File: config.mk
export PLATFORM = asap7
export DESIGN_NAME = morse_key_sequencer
export DESIGN_NICKNAME = d
export VERILOG_FILES = /design/src/rtl/morse_key_sequencer.sv
export SDC_FILE = /design/constraint.sdc
export NUM_CORES = 1
export LEC_CHECK = 0
export CAP_MARGIN = 20
export CORE_ASPECT_RATIO = 0.9
export CORE_MARGIN = 0.75
export CORE_UTILIZATION = 63
export CORNER = TC
export DETAILED_ROUTE_END_ITERATION = 10
export DONT_BUFFER_PORTS = 1
export GPL_TIMING_DRIVEN = 1
export MAX_ROUTING_LAYER = M5
export PLACE_DENSITY = 0.81
export SYNTH_ARGS = -nofsm -noshare
export SYNTH_HDL_FRONTEND = slang
export SYNTH_SLANG_ARGS = --single-unit
File: constraint.sdc
# times in ps, capacitances in fF
create_clock -name clock -period 534 [get_ports clock]
set_input_delay 26.7 -clock clock [delete_from_list [all_inputs] [get_ports clock]]
set_output_delay 26.7 -clock clock [all_outputs]
set_load 1 [all_outputs]
File: src/rtl/morse_key_sequencer.sv
// Morse key sequencer: times mark/space durations of a debounced key, collects
// up to five dot/dash elements per letter and emits symbol indices or error strobes.
module morse_key_sequencer #(
  parameter int unsigned UNIT_CYCLES = 5000000
) (
  input  logic       clock,
  input  logic       reset,
  input  logic       key,
  output logic [5:0] morse,
  output logic       morseReady,
  output logic       symbolError,
  output logic       busy
);

  localparam int unsigned CNT_W   = 32;
  localparam int unsigned PAT_W   = 5;
  localparam int unsigned LEN_W   = 3;
  localparam int unsigned SYM_W   = 6;

  localparam logic [CNT_W-1:0] MARK_SAT   = CNT_W'(2 * UNIT_CYCLES);
  localparam logic [CNT_W-1:0] LETTER_GAP = CNT_W'(3 * UNIT_CYCLES);
  localparam logic [CNT_W-1:0] WORD_GAP   = CNT_W'(7 * UNIT_CYCLES);
  localparam logic [LEN_W-1:0] MAX_LEN    = LEN_W'(PAT_W);
  localparam logic [SYM_W-1:0] SPACE_SYM  = SYM_W'(36);

  typedef enum logic [1:0] {
    ST_IDLE,
    ST_MARK,
    ST_SPACE,
    ST_WORDGAP
  } state_e;

  state_e             state_q, state_d;
  logic [CNT_W-1:0]   mark_cnt_q, mark_cnt_d;
  logic [CNT_W-1:0]   gap_cnt_q, gap_cnt_d;
  logic [PAT_W-1:0]   pat_q, pat_d;
  logic [LEN_W-1:0]   len_q, len_d;
  logic               ovf_q, ovf_d;
  logic [SYM_W-1:0]   morse_q, morse_d;
  logic               ready_q, ready_d;
  logic               err_q, err_d;
  logic               busy_q, busy_d;

  logic [CNT_W-1:0]   gap_inc;
  logic               is_dash;
  logic [SYM_W:0]     letter;

  // Pattern is shifted in MSB-first (first element highest), dot = 0, dash = 1.
  // Returns {valid, symbol index}.
  function automatic logic [SYM_W:0] decode(input logic [LEN_W-1:0] len,
                                            input logic [PAT_W-1:0] pat);
    logic [SYM_W:0] res;
    res = '0;
    case ({len, pat})
      {3'd2, 5'b00001}: res = {1'b1, 6'd10};  // A .-
      {3'd4, 5'b01000}: res = {1'b1, 6'd11};  // B -...
      {3'd4, 5'b01010}: res = {1'b1, 6'd12};  // C -.-.
      {3'd3, 5'b00100}: res = {1'b1, 6'd13};  // D -..
      {3'd1, 5'b00000}: res = {1'b1, 6'd14};  // E .
      {3'd4, 5'b00010}: res = {1'b1, 6'd15};  // F ..-.
      {3'd3, 5'b00110}: res = {1'b1, 6'd16};  // G --.
      {3'd4, 5'b00000}: res = {1'b1, 6'd17};  // H ....
      {3'd2, 5'b00000}: res = {1'b1, 6'd18};  // I ..
      {3'd4, 5'b00111}: res = {1'b1, 6'd19};  // J .---
      {3'd3, 5'b00101}: res = {1'b1, 6'd20};  // K -.-
      {3'd4, 5'b00100}: res = {1'b1, 6'd21};  // L .-..
      {3'd2, 5'b00011}: res = {1'b1, 6'd22};  // M --
      {3'd2, 5'b00010}: res = {1'b1, 6'd23};  // N -.
      {3'd3, 5'b00111}: res = {1'b1, 6'd24};  // O ---
      {3'd4, 5'b00110}: res = {1'b1, 6'd25};  // P .--.
      {3'd4, 5'b01101}: res = {1'b1, 6'd26};  // Q --.-
      {3'd3, 5'b00010}: res = {1'b1, 6'd27};  // R .-.
      {3'd3, 5'b00000}: res = {1'b1, 6'd28};  // S ...
      {3'd1, 5'b00001}: res = {1'b1, 6'd29};  // T -
      {3'd3, 5'b00001}: res = {1'b1, 6'd30};  // U ..-
      {3'd4, 5'b00001}: res = {1'b1, 6'd31};  // V ...-
      {3'd3, 5'b00011}: res = {1'b1, 6'd32};  // W .--
      {3'd4, 5'b01001}: res = {1'b1, 6'd33};  // X -..-
      {3'd4, 5'b01011}: res = {1'b1, 6'd34};  // Y -.--
      {3'd4, 5'b01100}: res = {1'b1, 6'd35};  // Z --..
      {3'd5, 5'b11111}: res = {1'b1, 6'd0};
      {3'd5, 5'b01111}: res = {1'b1, 6'd1};
      {3'd5, 5'b00111}: res = {1'b1, 6'd2};
      {3'd5, 5'b00011}: res = {1'b1, 6'd3};
      {3'd5, 5'b00001}: res = {1'b1, 6'd4};
      {3'd5, 5'b00000}: res = {1'b1, 6'd5};
      {3'd5, 5'b10000}: res = {1'b1, 6'd6};
      {3'd5, 5'b11000}: res = {1'b1, 6'd7};
      {3'd5, 5'b11100}: res = {1'b1, 6'd8};
      {3'd5, 5'b11110}: res = {1'b1, 6'd9};
      default:          res = '0;
    endcase
    return res;
  endfunction

  assign gap_inc = gap_cnt_q + CNT_W'(1);
  assign is_dash = (mark_cnt_q >= MARK_SAT);
  assign letter  = decode(len_q, pat_q);

  // Next-state and registered-output logic
  always_comb begin
    state_d    = state_q;
    mark_cnt_d = mark_cnt_q;
    gap_cnt_d  = gap_cnt_q;
    pat_d      = pat_q;
    len_d      = len_q;
    ovf_d      = ovf_q;
    morse_d    = morse_q;
    ready_d    = 1'b0;
    err_d      = 1'b0;

    case (state_q)
      ST_IDLE: begin
        if (key) begin
          state_d    = ST_MARK;
          mark_cnt_d = CNT_W'(1);
        end
      end

      ST_MARK: begin
        if (key) begin
          if (mark_cnt_q < MARK_SAT) begin
            mark_cnt_d = mark_cnt_q + CNT_W'(1);
          end
        end else begin
          if (len_q < MAX_LEN) begin
            pat_d = {pat_q[PAT_W-2:0], is_dash};
            len_d = len_q + LEN_W'(1);
          end else begin
            ovf_d = 1'b1;
          end
          gap_cnt_d = CNT_W'(1);
          state_d   = ST_SPACE;
        end
      end

      ST_SPACE: begin
        if (key) begin
          state_d    = ST_MARK;
          mark_cnt_d = CNT_W'(1);
          gap_cnt_d  = '0;
        end else begin
          gap_cnt_d = gap_inc;
          if (gap_inc == LETTER_GAP) begin
            if (!ovf_q && letter[SYM_W]) begin
              ready_d = 1'b1;
              morse_d = letter[SYM_W-1:0];
            end else begin
              err_d = 1'b1;
            end
            pat_d   = '0;
            len_d   = '0;
            ovf_d   = 1'b0;
            state_d = ST_WORDGAP;
          end
        end
      end

      ST_WORDGAP: begin
        if (key) begin
          state_d    = ST_MARK;
          mark_cnt_d = CNT_W'(1);
          gap_cnt_d  = '0;
        end else begin
          gap_cnt_d = gap_inc;
          if (gap_inc == WORD_GAP) begin
            ready_d   = 1'b1;
            morse_d   = SPACE_SYM;
            gap_cnt_d = '0;
            state_d   = ST_IDLE;
          end
        end
      end

      default: state_d = ST_IDLE;
    endcase

    busy_d = (state_d != ST_IDLE);
  end

  always_ff @(posedge clock) begin
    if (reset) begin
      state_q    <= ST_IDLE;
      mark_cnt_q <= '0;
      gap_cnt_q  <= '0;
      pat_q      <= '0;
      len_q      <= '0;
      ovf_q      <= 1'b0;
      morse_q    <= '0;
      ready_q    <= 1'b0;
      err_q      <= 1'b0;
      busy_q     <= 1'b0;
    end else begin
      state_q    <= state_d;
      mark_cnt_q <= mark_cnt_d;
      gap_cnt_q  <= gap_cnt_d;
      pat_q      <= pat_d;
      len_q      <= len_d;
      ovf_q      <= ovf_d;
      morse_q    <= morse_d;
      ready_q    <= ready_d;
      err_q      <= err_d;
      busy_q     <= busy_d;
    end
  end

  assign morse       = morse_q;
  assign morseReady  = ready_q;
  assign symbolError = err_q;
  assign busy        = busy_q;

endmodule

File: asap7_excerpts/config.mk
# Some lines of asap7/config.mk
# A value set with ?= is a default, which the design's own settings replace.
export DONT_USE_CELLS          = *x1p*_ASAP7* *xp*_ASAP7*
export DONT_USE_CELLS          += SDF* ICG*
export MIN_ROUTING_LAYER       ?= M2
export MIN_CLK_ROUTING_LAYER   ?= M4
export MAX_ROUTING_LAYER       ?= M7
File: asap7_excerpts/tech.lef
# Some lines of asap7/lef/asap7_tech_1x_201209.lef
LAYER M1
  TYPE ROUTING ;
  DIRECTION VERTICAL ;
  PITCH 0.036 ;
  WIDTH 0.018 ;
END M1
LAYER M2
  TYPE ROUTING ;
  DIRECTION HORIZONTAL ;
  WIDTH 0.018 ;
  PITCH 0.045 0.036 ;
END M2
LAYER M3
  TYPE ROUTING ;
  DIRECTION VERTICAL ;
  PITCH 0.036 ;
  WIDTH 0.018 ;
END M3
LAYER M4
  TYPE ROUTING ;
  DIRECTION HORIZONTAL ;
  PITCH 0.048 ;
  WIDTH 0.024 ;
END M4
LAYER M5
  TYPE ROUTING ;
  DIRECTION VERTICAL ;
  PITCH 0.048 ;
  WIDTH 0.024 ;
END M5
LAYER M6
  TYPE ROUTING ;
  DIRECTION HORIZONTAL ;
  PITCH 0.064 ;
  WIDTH 0.032 ;
END M6
LAYER M7
  TYPE ROUTING ;
  DIRECTION VERTICAL ;
  PITCH 0.064 ;
  WIDTH 0.032 ;
  TYPE ROUTING ;
  DIRECTION VERTICAL ;
END M7
# Some lines of asap7/lef/asap7sc7p5t_28_R_1x_220121a.lef
SITE asap7sc7p5t
  CLASS CORE ;
  SIZE 0.054 BY 0.270 ;
END asap7sc7p5t
File: asap7_excerpts/setRC.tcl
# Some lines of asap7/setRC.tcl
# Resistance in kohm and capacitance in fF, per um of wire. Final timing uses extracted values instead.
set_layer_rc -layer M2 -resistance 4.62311E-02 -capacitance 1.84542E-01
set_layer_rc -layer M3 -resistance 3.63251E-02 -capacitance 1.53955E-01
set_layer_rc -layer M4 -resistance 2.03083E-02 -capacitance 1.89434E-01
set_layer_rc -layer M5 -resistance 1.93005E-02 -capacitance 1.71593E-01
set_layer_rc -layer M6 -resistance 1.18619E-02 -capacitance 1.76146E-01
set_layer_rc -layer M7 -resistance 1.25311E-02 -capacitance 1.47030E-01
set_wire_rc -signal -resistance 3.23151E-02 -capacitance 1.73323E-01
set_wire_rc -clock -resistance 5.13971E-02 -capacitance 1.44549E-01
File: asap7_excerpts/cells.lib
/* An excerpt, not the whole library; the values are those that the flow read. It holds, for a
   selection of cell families, the type with the most instances after synthesis (run 1). It also
   covers part of the worst setup path after synthesis (run 1). Delay tables are given for some arcs
   of that path. Further tables are examples, with their first few index points only. Units and
   nominal conditions, the same in each file, are given once. Other cells, attributes and tables are
   omitted. */
/* asap7/lib/NLDM/asap7sc7p5t_INVBUF_RVT_TT_nldm_220122.lib.gz */
library (asap7sc7p5t_INVBUF_RVT_TT_nldm_211120) {
  delay_model : table_lookup;
  capacitive_load_unit (1,ff);
  leakage_power_unit : "1pW";
  time_unit : "1ps";
  voltage_unit : "1V";
  nom_temperature : 25;
  nom_voltage : 0.7;
  operating_conditions (PVT_0P7V_25C) {
    process : 1;
    temperature : 25;
    voltage : 0.7;
  }
  lu_table_template (delay_template_7x7_x1) {
    variable_1 : input_net_transition;
    variable_2 : total_output_net_capacitance;
  }
  cell (BUFx6f_ASAP7_75t_R) {
    area : 0.1458;
    pin (Y) {
      direction : output;
      function : "A";
      max_capacitance : 184.32;
      timing () {
        related_pin : "A";
        timing_sense : positive_unate;
        timing_type : combinational;
        cell_fall (delay_template_7x7_x1) {
          index_1 ("5, 10, 20, 40, 80, 160, 320");
          index_2 ("2.88, 5.76, 11.52, 23.04, 46.08, 92.16, 184.32");
          values ( \
            "15.8558, 18.1043, 21.8641, 28.5753, 41.4033, 66.7055, 117.228", \
            "17.6858, 19.9362, 23.7036, 30.4251, 43.2495, 68.5685, 119.083", \
            "21.2604, 23.4789, 27.2467, 33.9522, 46.7578, 72.028, 122.543", \
            "27.2737, 29.6023, 33.501, 40.2615, 53.0502, 78.4474, 128.971", \
            "35.5785, 38.1133, 42.1747, 49.1103, 61.9839, 87.2891, 137.748", \
            "46.8189, 49.6562, 54.0969, 61.3466, 74.2953, 99.6163, 150.213", \
            "62.2754, 65.5446, 70.569, 78.3292, 91.6669, 116.761, 167" \
          );
        }
      }
    }
    pin (A) {
      direction : input;
      capacitance : 1.20287;
      rise_capacitance : 1.20169;
      fall_capacitance : 1.20287;
    }
  }
  cell (INVx1_ASAP7_75t_R) {
    area : 0.04374;
    leakage_power () {
      value : 51.1588;
    }
    pin (Y) {
      direction : output;
      function : "!A";
      max_capacitance : 46.08;
    }
    pin (A) {
      direction : input;
      capacitance : 0.619928;
      rise_capacitance : 0.619928;
      fall_capacitance : 0.619647;
    }
  }
}
/* asap7/lib/NLDM/asap7sc7p5t_SEQ_RVT_TT_nldm_220123.lib */
library (asap7sc7p5t_SEQ_RVT_TT_nldm_220123) {
  power_lut_template (passive_power_template_7x1) {
    variable_1 : input_transition_time;
  }
  cell (DFFHQNx1_ASAP7_75t_R) {
    area : 0.2916;
    leakage_power () {
      value : 229.737;
    }
    pin (QN) {
      direction : output;
      function : "IQN";
      max_capacitance : 46.08;
    }
    pin (CLK) {
      direction : input;
      capacitance : 0.474736;
      rise_capacitance : 0.474467;
      fall_capacitance : 0.474736;
      internal_power () {
        when : "(!D * !QN)";
        fall_power (passive_power_template_7x1) {
          index_1 ("5, 10");
          values ( \
            "0.573837, 0.570405" \
          );
        }
      }
    }
    pin (D) {
      direction : input;
      capacitance : 0.558822;
      rise_capacitance : 0.558822;
      fall_capacitance : 0.555706;
    }
    ff (IQN,IQNN) {
      clocked_on : "CLK";
      next_state : "!D";
    }
  }
}
/* asap7/lib/NLDM/asap7sc7p5t_SIMPLE_RVT_TT_nldm_211120.lib.gz */
library (asap7sc7p5t_SIMPLE_RVT_TT_nldm_211120) {
  lu_table_template (delay_template_7x7_x1) {
    variable_1 : input_net_transition;
    variable_2 : total_output_net_capacitance;
  }
  power_lut_template (power_template_7x7_x1) {
    variable_1 : input_transition_time;
    variable_2 : total_output_net_capacitance;
  }
  cell (AND4x1_ASAP7_75t_R) {
    area : 0.10206;
    pin (Y) {
      direction : output;
      function : "(A * B * C * D)";
      max_capacitance : 46.08;
      timing () {
        related_pin : "C";
        timing_sense : positive_unate;
        timing_type : combinational;
        cell_rise (delay_template_7x7_x1) {
          index_1 ("5, 10, 20, 40, 80, 160, 320");
          index_2 ("0.72, 1.44, 2.88, 5.76, 11.52, 23.04, 46.08");
          values ( \
            "29.1227, 33.2844, 40.2622, 52.5366, 75.6765, 121.208, 212.035", \
            "30.149, 34.2981, 41.2794, 53.57, 76.6978, 122.235, 213.059", \
            "31.9729, 36.1195, 43.0939, 55.3747, 78.5189, 124.06, 214.892", \
            "35.315, 39.5005, 46.5106, 58.8373, 81.9957, 127.555, 218.387", \
            "40.4174, 44.717, 51.9098, 64.4859, 87.8195, 133.384, 224.23", \
            "48.2409, 52.7504, 60.1525, 72.8485, 96.2897, 142.225, 233.187", \
            "58.9637, 63.9087, 71.7475, 84.7409, 108.339, 154.215, 245.122" \
          );
        }
      }
    }
    pin (A) {
      direction : input;
      capacitance : 0.59462;
      rise_capacitance : 0.593463;
      fall_capacitance : 0.59462;
    }
    pin (B) {
      direction : input;
      capacitance : 0.552521;
      rise_capacitance : 0.552521;
      fall_capacitance : 0.541169;
    }
    pin (C) {
      direction : input;
      capacitance : 0.549304;
      rise_capacitance : 0.549304;
      fall_capacitance : 0.53609;
    }
    pin (D) {
      direction : input;
      capacitance : 0.567779;
      rise_capacitance : 0.567779;
      fall_capacitance : 0.554802;
    }
  }
  cell (OR3x1_ASAP7_75t_R) {
    area : 0.08748;
    leakage_power () {
      value : 98.7865;
    }
    pin (Y) {
      direction : output;
      function : "(A) + (B) + (C)";
      max_capacitance : 46.08;
      internal_power () {
        related_pin : "C";
        rise_power (power_template_7x7_x1) {
          index_1 ("5, 10, 20");
          index_2 ("0.72, 1.44");
          values ( \
            "0.0965984, 0.10064", \
            "0.0930368, 0.0970033", \
            "0.0893297, 0.0924312" \
          );
        }
      }
    }
    pin (A) {
      direction : input;
      capacitance : 0.591509;
      rise_capacitance : 0.591509;
      fall_capacitance : 0.589412;
    }
    pin (B) {
      direction : input;
      capacitance : 0.553062;
      rise_capacitance : 0.541743;
      fall_capacitance : 0.553062;
    }
    pin (C) {
      direction : input;
      capacitance : 0.553348;
      rise_capacitance : 0.540973;
      fall_capacitance : 0.553348;
    }
  }
}
The excerpt's cells in the synthesized netlist (run 1):

Cells by type
* DFFHQNx1: count 84, total area 24.494 um2
* INVx1: count 49, total area 2.143 um2
* OR3x1: count 47, total area 4.112 um2
* AND4x1: count 11, total area 1.123 um2
* BUFx6f: count 3, total area 0.437 um2
* types not in the excerpt (42): count 434, total area 46.452 um2
* total: count 628, total area 78.761 um2

Cell delays on the worst setup path before layout (run 1):

No wires, ideal clock.

* path type: register -> register
* clock arrival at the launching flip-flop: 0.0 ps

Arcs
* DFFHQNx1: timing arc CLK -> QN, transitions rise -> fall, input transition 0.0 ps, fanout 1, load capacitance 1.20 fF, cell delay 47.2 ps, arrival at the output 47.2 ps
* BUFx6f: timing arc A -> Y, transitions fall -> fall, input transition 22.9 ps, fanout 8, load capacitance 5.33 fF, cell delay 24.0 ps, arrival at the output 71.2 ps
* OR5x1: timing arc A -> Y, transitions fall -> fall, input transition 11.0 ps, fanout 1, load capacitance 0.63 fF, cell delay 37.2 ps, arrival at the output 108.4 ps
* BUFx3: timing arc A -> Y, transitions fall -> fall, input transition 15.6 ps, fanout 6, load capacitance 4.72 fF, cell delay 25.0 ps, arrival at the output 133.5 ps
* OR3x1: timing arc C -> Y, transitions fall -> fall, input transition 15.3 ps, fanout 6, load capacitance 4.55 fF, cell delay 45.7 ps, arrival at the output 179.1 ps
* OR3x1: timing arc C -> Y, transitions fall -> fall, input transition 36.8 ps, fanout 2, load capacitance 1.34 fF, cell delay 37.4 ps, arrival at the output 216.5 ps
* XNOR2x2: timing arc B -> Y, transitions fall -> rise, input transition 16.9 ps, fanout 2, load capacitance 1.59 fF, cell delay 32.1 ps, arrival at the output 248.6 ps
* AND5x1: timing arc D -> Y, transitions rise -> rise, input transition 13.2 ps, fanout 3, load capacitance 2.44 fF, cell delay 48.3 ps, arrival at the output 296.9 ps
* AND4x1: timing arc C -> Y, transitions rise -> rise, input transition 31.2 ps, fanout 2, load capacitance 0.93 fF, cell delay 35.1 ps, arrival at the output 332.0 ps
* OA211x2: timing arc C -> Y, transitions rise -> rise, input transition 16.8 ps, fanout 3, load capacitance 2.08 fF, cell delay 31.4 ps, arrival at the output 363.4 ps
* AND3x4: timing arc C -> Y, transitions rise -> rise, input transition 17.7 ps, fanout 4, load capacitance 2.02 fF, cell delay 29.5 ps, arrival at the output 392.9 ps
* AO32x2: timing arc B1 -> Y, transitions rise -> rise, input transition 13.2 ps, fanout 1, load capacitance 0.56 fF, cell delay 28.1 ps, arrival at the output 421.0 ps

* arrival: 421.0 ps
* data required time: 513.7 ps
* path slack: 92.7 ps

==> impl_summary.md, run 1 <==
GRT
The total congestion overflow after global routing is 0. The total routing usage reported by global routing is 0.146. Entering global routing, the biggest net connects 31 pins. The first global-routing pass estimated around 2400 um of wire.

The via count of the first global-routing pass is 5,061.

STA
For the final database, setup skew stands at 4.92 ps. The count of endpoints failing setup in the final report is 0. Based on the critical path, the design can be clocked at up to around 2000 MHz. The number of max-slew violations in the final report is 0. Setup repair after global routing left no endpoint under its margin.

After layout, the worst setup slack is 34.9 ps. The slew at the pin closest to its max-slew limit is just over 200 ps. The final-report hold violation count is 0.

Summed over all failing endpoints, the final setup total negative slack is 0 ps. The worst hold slack across all endpoints is about 5.4 ps. The worst slew margin relative to its limit is 0.368. The clock period could shrink to around 500 ps. In the finished design, the share of the clock period the worst path needs comes to 0.935.

Cells and area
The final standard cell count with taps included and fillers excluded is between 600 and 700. The final core area utilization is 0.653. Relative to the synthesized area, the layout overhead comes to 2.74%.

In the final layout, the share of cells above drive strength 1 is 0.278. The total area of multi-input combinational cells is 49.1 sq um. The fill cell total of the finished layout is 607. 0 antenna diodes ended up in the layout. At the end of the flow, the number of nets in the layout was between 600 and 700. The register area is 24.5 sq um.

Clock tree
For this design, the sink count on the clock tree is 84. In this run the post-CTS setup repair buffer count came out at 0. Clock tree synthesis selected as its root buffer the cell BUFx4. The clock tree from TritonCTS is done.

The latest clock arrival within the worst-skew pair is between 60 and 70 ps. The clock edge transition at the registers on the reported setup and hold paths is 29 ps. The number of CTS-inserted buffers is 9.

The number of buffers inserted for hold repair after clock tree synthesis is 3. The number of gates resized after cts is 0. In this run the deepest clock path goes through 2 buffers.

The H-tree was split into 3 levels.

Pwr
The analysis attributes to cell leakage a power of approximately 77 nW. IR analysis of the VDD net gives a maximum drop of between 1500 and 2000 uV. The cell area power density is approximately 4200 mW/mm^2.

Detailed routing
In the routed design, unresolved DRC markers number 0. The DRC violation total after the first TritonRoute iteration is between 100 and 150. The final wirelength is roughly 1500 um. The final route contains around 6k vias. After detailed routing, the number of vias per cell comes to 8.44. After detailed routing, the average wire length per cell comes to roughly 2.1 um. The number of search-and-repair iterations in the first detailed-routing pass is 4. The detail route stage leaves a number of antenna-violating nets equal to 0.

Synth
For this run, the register share of the synthesized area comes to 0.311. The cell area after technology mapping is ~79 sq um. After synthesis, the share of flip-flops with an asynchronous set or reset is 0.

The flip-flop cell with the highest count after synthesis is DFFHQNx1. The average size of a mapped cell is 0.125 sq um. Counting flops and latches in the post-synthesis netlist gives between 80 and 90.

The synthesized net count is ~630. The count of mapped cells out of synthesis is about 630. For this run, the number of Yosys warnings is 1. The number of different library cells used by synthesis comes to 47.

Min path
The worst hold-check path type is in -> reg. The startpoint identified for the worst hold timing path is key.

Critical path
Data arrives at the worst endpoint at 552 ps. Measured in cells, the most critical reg-to-reg path has a length of 9. Together, buffers and inverters on the worst path number 0. The start-to-end type of the worst setup path is reg -> reg. The critical path's largest stage delay is 84 ps. The count of cell instances traversed by the critical path is 9. The worst-case register-to-register setup slack is around 35 ps.

The type of element launching the critical path is a flop. The worst setup path startpoint is gap_cnt_q[0]. For the worst setup path, the data required time is slightly below 600 ps. The startpoint of the worst register-to-register path is gap_cnt_q[0]. The endpoint of the lowest-slack register-to-register path is morse[0]. The worst setup path is captured at a flop. Counting stages on the worst path, the most repeated cell is OR3x1.

The cell type group with the largest total delay on the critical path is simple AND/OR/NAND/NOR gates. The slowest stage of the critical path is the OR5x1 cell. The critical path goes through OR5x1, OR3x1, OR3x1, AOI22x1, AND5x1, AND4x1, OA211x2, AND3x4, AO32x2.

The biggest fanout along the worst timing path is 11. The termination of the worst setup path is morse[0].

Die
In this run the count of I/O pins placed on the die edge is 12. In this run the standard cell core region covers roughly 120 sq um. The die covers around 160 sq um. The chip height is roughly 12 um. The number of standard-cell rows in the floorplan is 39. The starting utilization of the core area is 0.635. From left edge to right edge, the die measures approximately 13 um.

Place
After legalization and detailed placement, the total HPWL measured slightly above 1000 um. The number of placed cells counting well taps is roughly 670. The count of input and output buffers is 0. The worst slack at placement is 43.1 ps. The placer congestion estimate is 0.627.

Job
The count of max-cap constraint violations is 0.

Run status
The run finished with clean final reports.
worst min-delay path: cells and delay by family:
kind               cells  cell delay [ps]
and+or+nand+nor        2               50
AOI/OAI and AO/OA      1               10
placed cells by master (no fill, tap or decap), types with 7 or more instances in the layout:
| master | netlist | final |
|---|---|---|
| BUFx4 | 0 | 9 |
| AO32x1 | 15 | 15 |
| INVx1 | 49 | 49 |
| OAI22x1 | 7 | 7 |
| OAI21x1 | 12 | 12 |
| XNOR2x2 | 11 | 11 |
| DFFHQNx1 | 84 | 84 |
| OR2x2 | 18 | 18 |
| OR3x1 | 47 | 47 |
| OA211x2 | 10 | 10 |
| NAND2x1 | 22 | 22 |
| AND2x2 | 44 | 44 |
| AND4x1 | 11 | 11 |
| OA21x2 | 35 | 35 |
| OR4x1 | 26 | 26 |
| AO21x1 | 31 | 31 |
| AND5x1 | 14 | 14 |
| AOI21x1 | 16 | 16 |
| NOR2x1 | 42 | 42 |
| AND3x1 | 32 | 32 |
| OR5x1 | 12 | 12 |
sequential cells by signal, summed over array words and instances, names as in the netlist:
name and flops:
busy 1, symbolError 1, gap_cnt_q 32, morse 6
pat_q 5, state_q 2, len_q 3, ovf_q 1
mark_cnt_q 32, morseReady 1
cells in the mapped netlist, types with 3 or more instances:
cell type  number  area share
AND2x2         44       0.049
AND3x1         32       0.036
AND4x1         11       0.014
AND5x1         14       0.021
AND5x2          4       0.015
AO21x1         31       0.034
AO21x2          4      0.0052
AO221x1         6       0.011
AO32x1         15       0.022
AOI21x1        16       0.024
AOI22x1         3      0.0056
BUFx2          29       0.027
BUFx3           3      0.0033
BUFx6f          3      0.0056
DFFHQNx1       84        0.31
INVx1          49       0.027
NAND2x1        22       0.024
NOR2x1         42       0.047
NOR3x1          6       0.012
OA211x2        10       0.015
OA21x2         35       0.045
OA31x2          3      0.0083
OAI21x1        12       0.018
OAI22x1         7       0.013
OR2x2          18       0.020
OR3x1          47       0.052
OR4x1          26       0.034
OR5x1          12       0.018
XNOR2x2        11       0.022
XOR2x2          6       0.012
stage by stage:
stage	instance area (sq um)	total power, mW
detailed placement	78.2	0.211
finish	80.9	0.342
floorplan	78.8	0.213
global route	80.9	0.350
global placement	78.2	0.211
CTS	80.9	0.344
how the worst min path moves through the flow:
stage | endpoint | slack [ps] | cells after the start
global placement | pat_q[1] | 28 | 1
floorplan | mark_cnt_q[25] | 54 | 1
detailed placement | pat_q[1] | 28 | 1
finish | len_q[1] | 5 | 3
CTS | pat_q[4] | 5 | 3
global route | state_q[0] | 3 | 3
cell families after synthesis:
family | share of synthesized area
XOR/XNOR | 0.0368
AO/OA/AOI/OAI | 0.232
buffers and inverters | 0.0659
adder cells (fa/ha/maj) | 0.00167
flip-flops | 0.311
AND/OR/NAND/NOR | 0.353
per-layer routing:
layer,wire length (um),GRT usage,part of all wire
M2,579,0.268,0.39
M4,143,0.0275,0.098
M7,0,-,0
M6,0,-,0
M5,18,0.0197,0.012
M3,725,0.227,0.49
area by class of cell:
| cell class | count | area share |
|---|---|---|
| repair buffers | 5 | 0.00486 |
| inverters | 49 | 0.0265 |
| clock inverters | 5 | 0.0121 |
| well taps | 78 | 0.0281 |
| clock buffers | 11 | 0.0193 |
| flip-flops and latches | 84 | 0.303 |
| multi-input cells | 458 | 0.606 |
report_power, final:
group	internal, mW	switching (mW)
clock	0.0635	0.0737
combinational	0.00523	0.0121
sequential	0.186	0.00195
total	0.255	0.0877
No activity file was read; power rests on OpenSTA's default activity.
==> run 2: changes to the inputs <==
Settings changed: RECOVER_POWER from default to 100.
Clock period 534 ps to 490 ps, I/O delays scaled along.
==> impl_summary.md, run 2 (synthesis results as in run 1) <==
STA
The worst slew margin relative to its limit is 0.362 (-0.00633). The period utilization is 0.962 (+0.0274). The number of max-slew violations in the final report is 0 (unchanged). The count of endpoints failing setup in the final report was 0 (unchanged). The final-report hold violation count came to 0 (unchanged). The maximum frequency from static timing analysis came to 2120 MHz (+5.9%). The slew at the pin closest to its max-slew limit is 204 ps (+2.03 ps). The worst hold slack across all endpoints is 3.80 ps (-1.64 ps). The worst clock skew on the final layout is 5.66 ps (+0.735 ps).

The sum of negative setup slack is 0 ps (unchanged). The clock period minus worst slack is 471 ps (-27.7 ps). Setup repair after global routing left no endpoint under its margin.

Clock tree
The clock edge transition at the registers on the reported setup and hold paths is 27 ps (-2 ps). The latest clock arrival within the worst-skew pair is 67 ps (about the same). TritonCTS built the clock tree. The clock sink total is 84 (unchanged). The number of buffers on the longest clock path is 2 (unchanged).

The number of buffers inserted for hold repair after clock tree synthesis is 3 (unchanged). The number of gates resized after cts is 0 (unchanged). The number of H-tree levels is 3 (unchanged). The number of CTS-inserted buffers is 9 (unchanged). The master cell of the clock root buffer is BUFx4. The number of setup buffers added after CTS is 0 (unchanged).

Cells and area
The growth of design area from synthesis to finish is 3.28%. The share of post-route cells with drive strength above 1 was 0.287 (+0.00954). The leading cell type in the layout, fill and taps excluded is DFFHQNx1. The number of nets in the layout was 621 (+1.8%).

The number of antenna diodes is 0 (unchanged). The top cell types in the final layout, fill and taps aside, are DFFHQNx1, INVx1, OR3x1, AND2x2, NOR2x1.

Detailed routing
The post-detailed-route via-to-cell ratio is 8.35 (-1.1%). The detailed-route DRC error count was 0 (unchanged). The number of search-and-repair iterations in the first detailed-routing pass was 4 (unchanged).

The total via count after detailed routing is 5,855 (+0.50%). The routed length per placed instance was 2.13 um (+0.45%). The DRC violation total after the first TritonRoute iteration came to 154 (+45%). The final wirelength is 1500 um (+2.0%). The M4 wirelength from detailed routing is 141 um (-1.4%). The wire length on M3 came to 748 um (+3.2%). The number of antenna-violating nets in the routed design is 0 (unchanged). The total routed wire length on the M2 layer came to 583 um (+0.69%).

Critical path
The startpoint of the worst register-to-register path is gap_cnt_q[9]. In this run the critical register-to-register path is captured at morse[3]. The type of element launching the critical path is a flop. The critical path data arrival time came to 524 ps (-28 ps). The biggest fanout along the worst timing path is 8 (-3). The worst-case register-to-register setup slack is 19 ps (-16 ps). The worst reg2reg path depth was 9 (unchanged). The data required time at the worst endpoint was 542 ps (-45 ps). The critical path in this run is classified as reg -> reg.

STA classifies the critical path endpoint as a flop.

Place
The detailed placer's ending HPWL is 1060 um (+2.9%). The placer congestion estimate is 0.632 (+0.70%). The count of input and output buffers was 0 (unchanged).

Die
The die width is 13.3 um (unchanged). The starting utilization of the core area is 0.635 (unchanged). The total core area is 124 sq um (unchanged).

The chip height is 12.1 um (unchanged). The die area is 161 sq um (unchanged). The I/O pin count is 12 (unchanged). The number of standard-cell rows in the floorplan is 39 (unchanged).

Min path
The worst hold path terminates at len_q[1]. The tightest min-delay check is of the in -> reg type. In this run the most critical hold path is launched from key. The hold path depth was 3 (unchanged).

GRT
The maximum number of pins on one net before global-route repair was 31 (unchanged). The total congestion overflow after global routing came to 0 (unchanged). The global-route wire length before repair is 2440 um (+2.0%). The via count of the first global-routing pass was 5,297 (+4.7%).

The total routing usage reported by global routing was 0.150 (+0.00396).

Pwr
The leakage power of the design is 78.5 nW (+2.3%). The peak supply drop is 2150 uV (+22%). The cell area power density is 4500 mW/mm^2 (+6.5%).

Run status
The flow ran to the end, and the final reports show no timing, DRC or antenna violations.

Job
The count of max-cap constraint violations came to 0 (unchanged).
==> run 2: cell types whose count changed in the layout (fill, tap and decap cells not counted), sizes merged <==
cell,change
BUF,+13
CKINVDC,-1
INV,-1
==> run 2: area by class of cell <==
cell class | count | area [sq um]
clock inverters | 3 | 0.496
flip-flops and latches | 84 | 24.5
inverters | 49 | 2.14
clock buffers | 13 | 1.71
multi-input cells | 458 | 48.9
repair buffers | 16 | 1.34
well taps | 78 | 2.27
fillers | 655 | 42.6
==> run 2: where the power goes <==
part	internal, mW	switching [mW]	leakage (nW)
logic	0.00606	0.0141	57.5
clock network	0.0694	0.0728	2.58
registers	0.203	0.00127	18.4
==> run 2: worst max-delay path by stage <==
| stage | from | end | slack [ps] | cells after the start |
|---|---|---|---|---|
| 2_1_floorplan | gap_cnt_q[0] | morse[0] | 49 | 11 |
| 3_3_place_gp | gap_cnt_q[3] | morse[0] | 35 | 9 |
| 3_5_place_dp | gap_cnt_q[3] | morse[3] | 26 | 9 |
| 4_1_cts | gap_cnt_q[3] | morse[3] | 25 | 9 |
| 5_1_grt | gap_cnt_q[9] | morse[3] | 10 | 9 |
| 6_report | gap_cnt_q[9] | morse[3] | 19 | 9 |
==> run 2: critical path: stages (launching register included) <==
cell	delay [ps]
DFFHQNx1	78
OR5x1	78
OR4x1	66
NOR2x2	21
OA222x2	41
AND5x1	40
AND4x1	36
OA211x2	33
AND3x4	31
AO32x2	30
==> run 2: layer usage <==
layer | vias to the layer above | global-route usage | share of wire
M1 | 2279 | - | -
M2 | 3189 | 0.272 | 0.39
M3 | 368 | 0.233 | 0.50
M4 | 19 | 0.0287 | 0.094
M5 | 0 | 0.0254 | 0.015
M6 | 0 | - | 0
M7 | - | - | 0
==> run 2: through the flow <==
step,worst slack (ps),std cells,util,total power [mW],cell area (sq um)
final,18.6,701,0.656,0.366,81.3
after detailed placement,26.3,682,0.638,0.231,79.1
after global placement,34.6,682,0.638,0.231,79.1
after CTS,25.3,701,0.658,0.368,81.5
after floorplan,48.7,628,-,0.232,78.8
after global routing,10.3,701,0.656,0.376,81.3
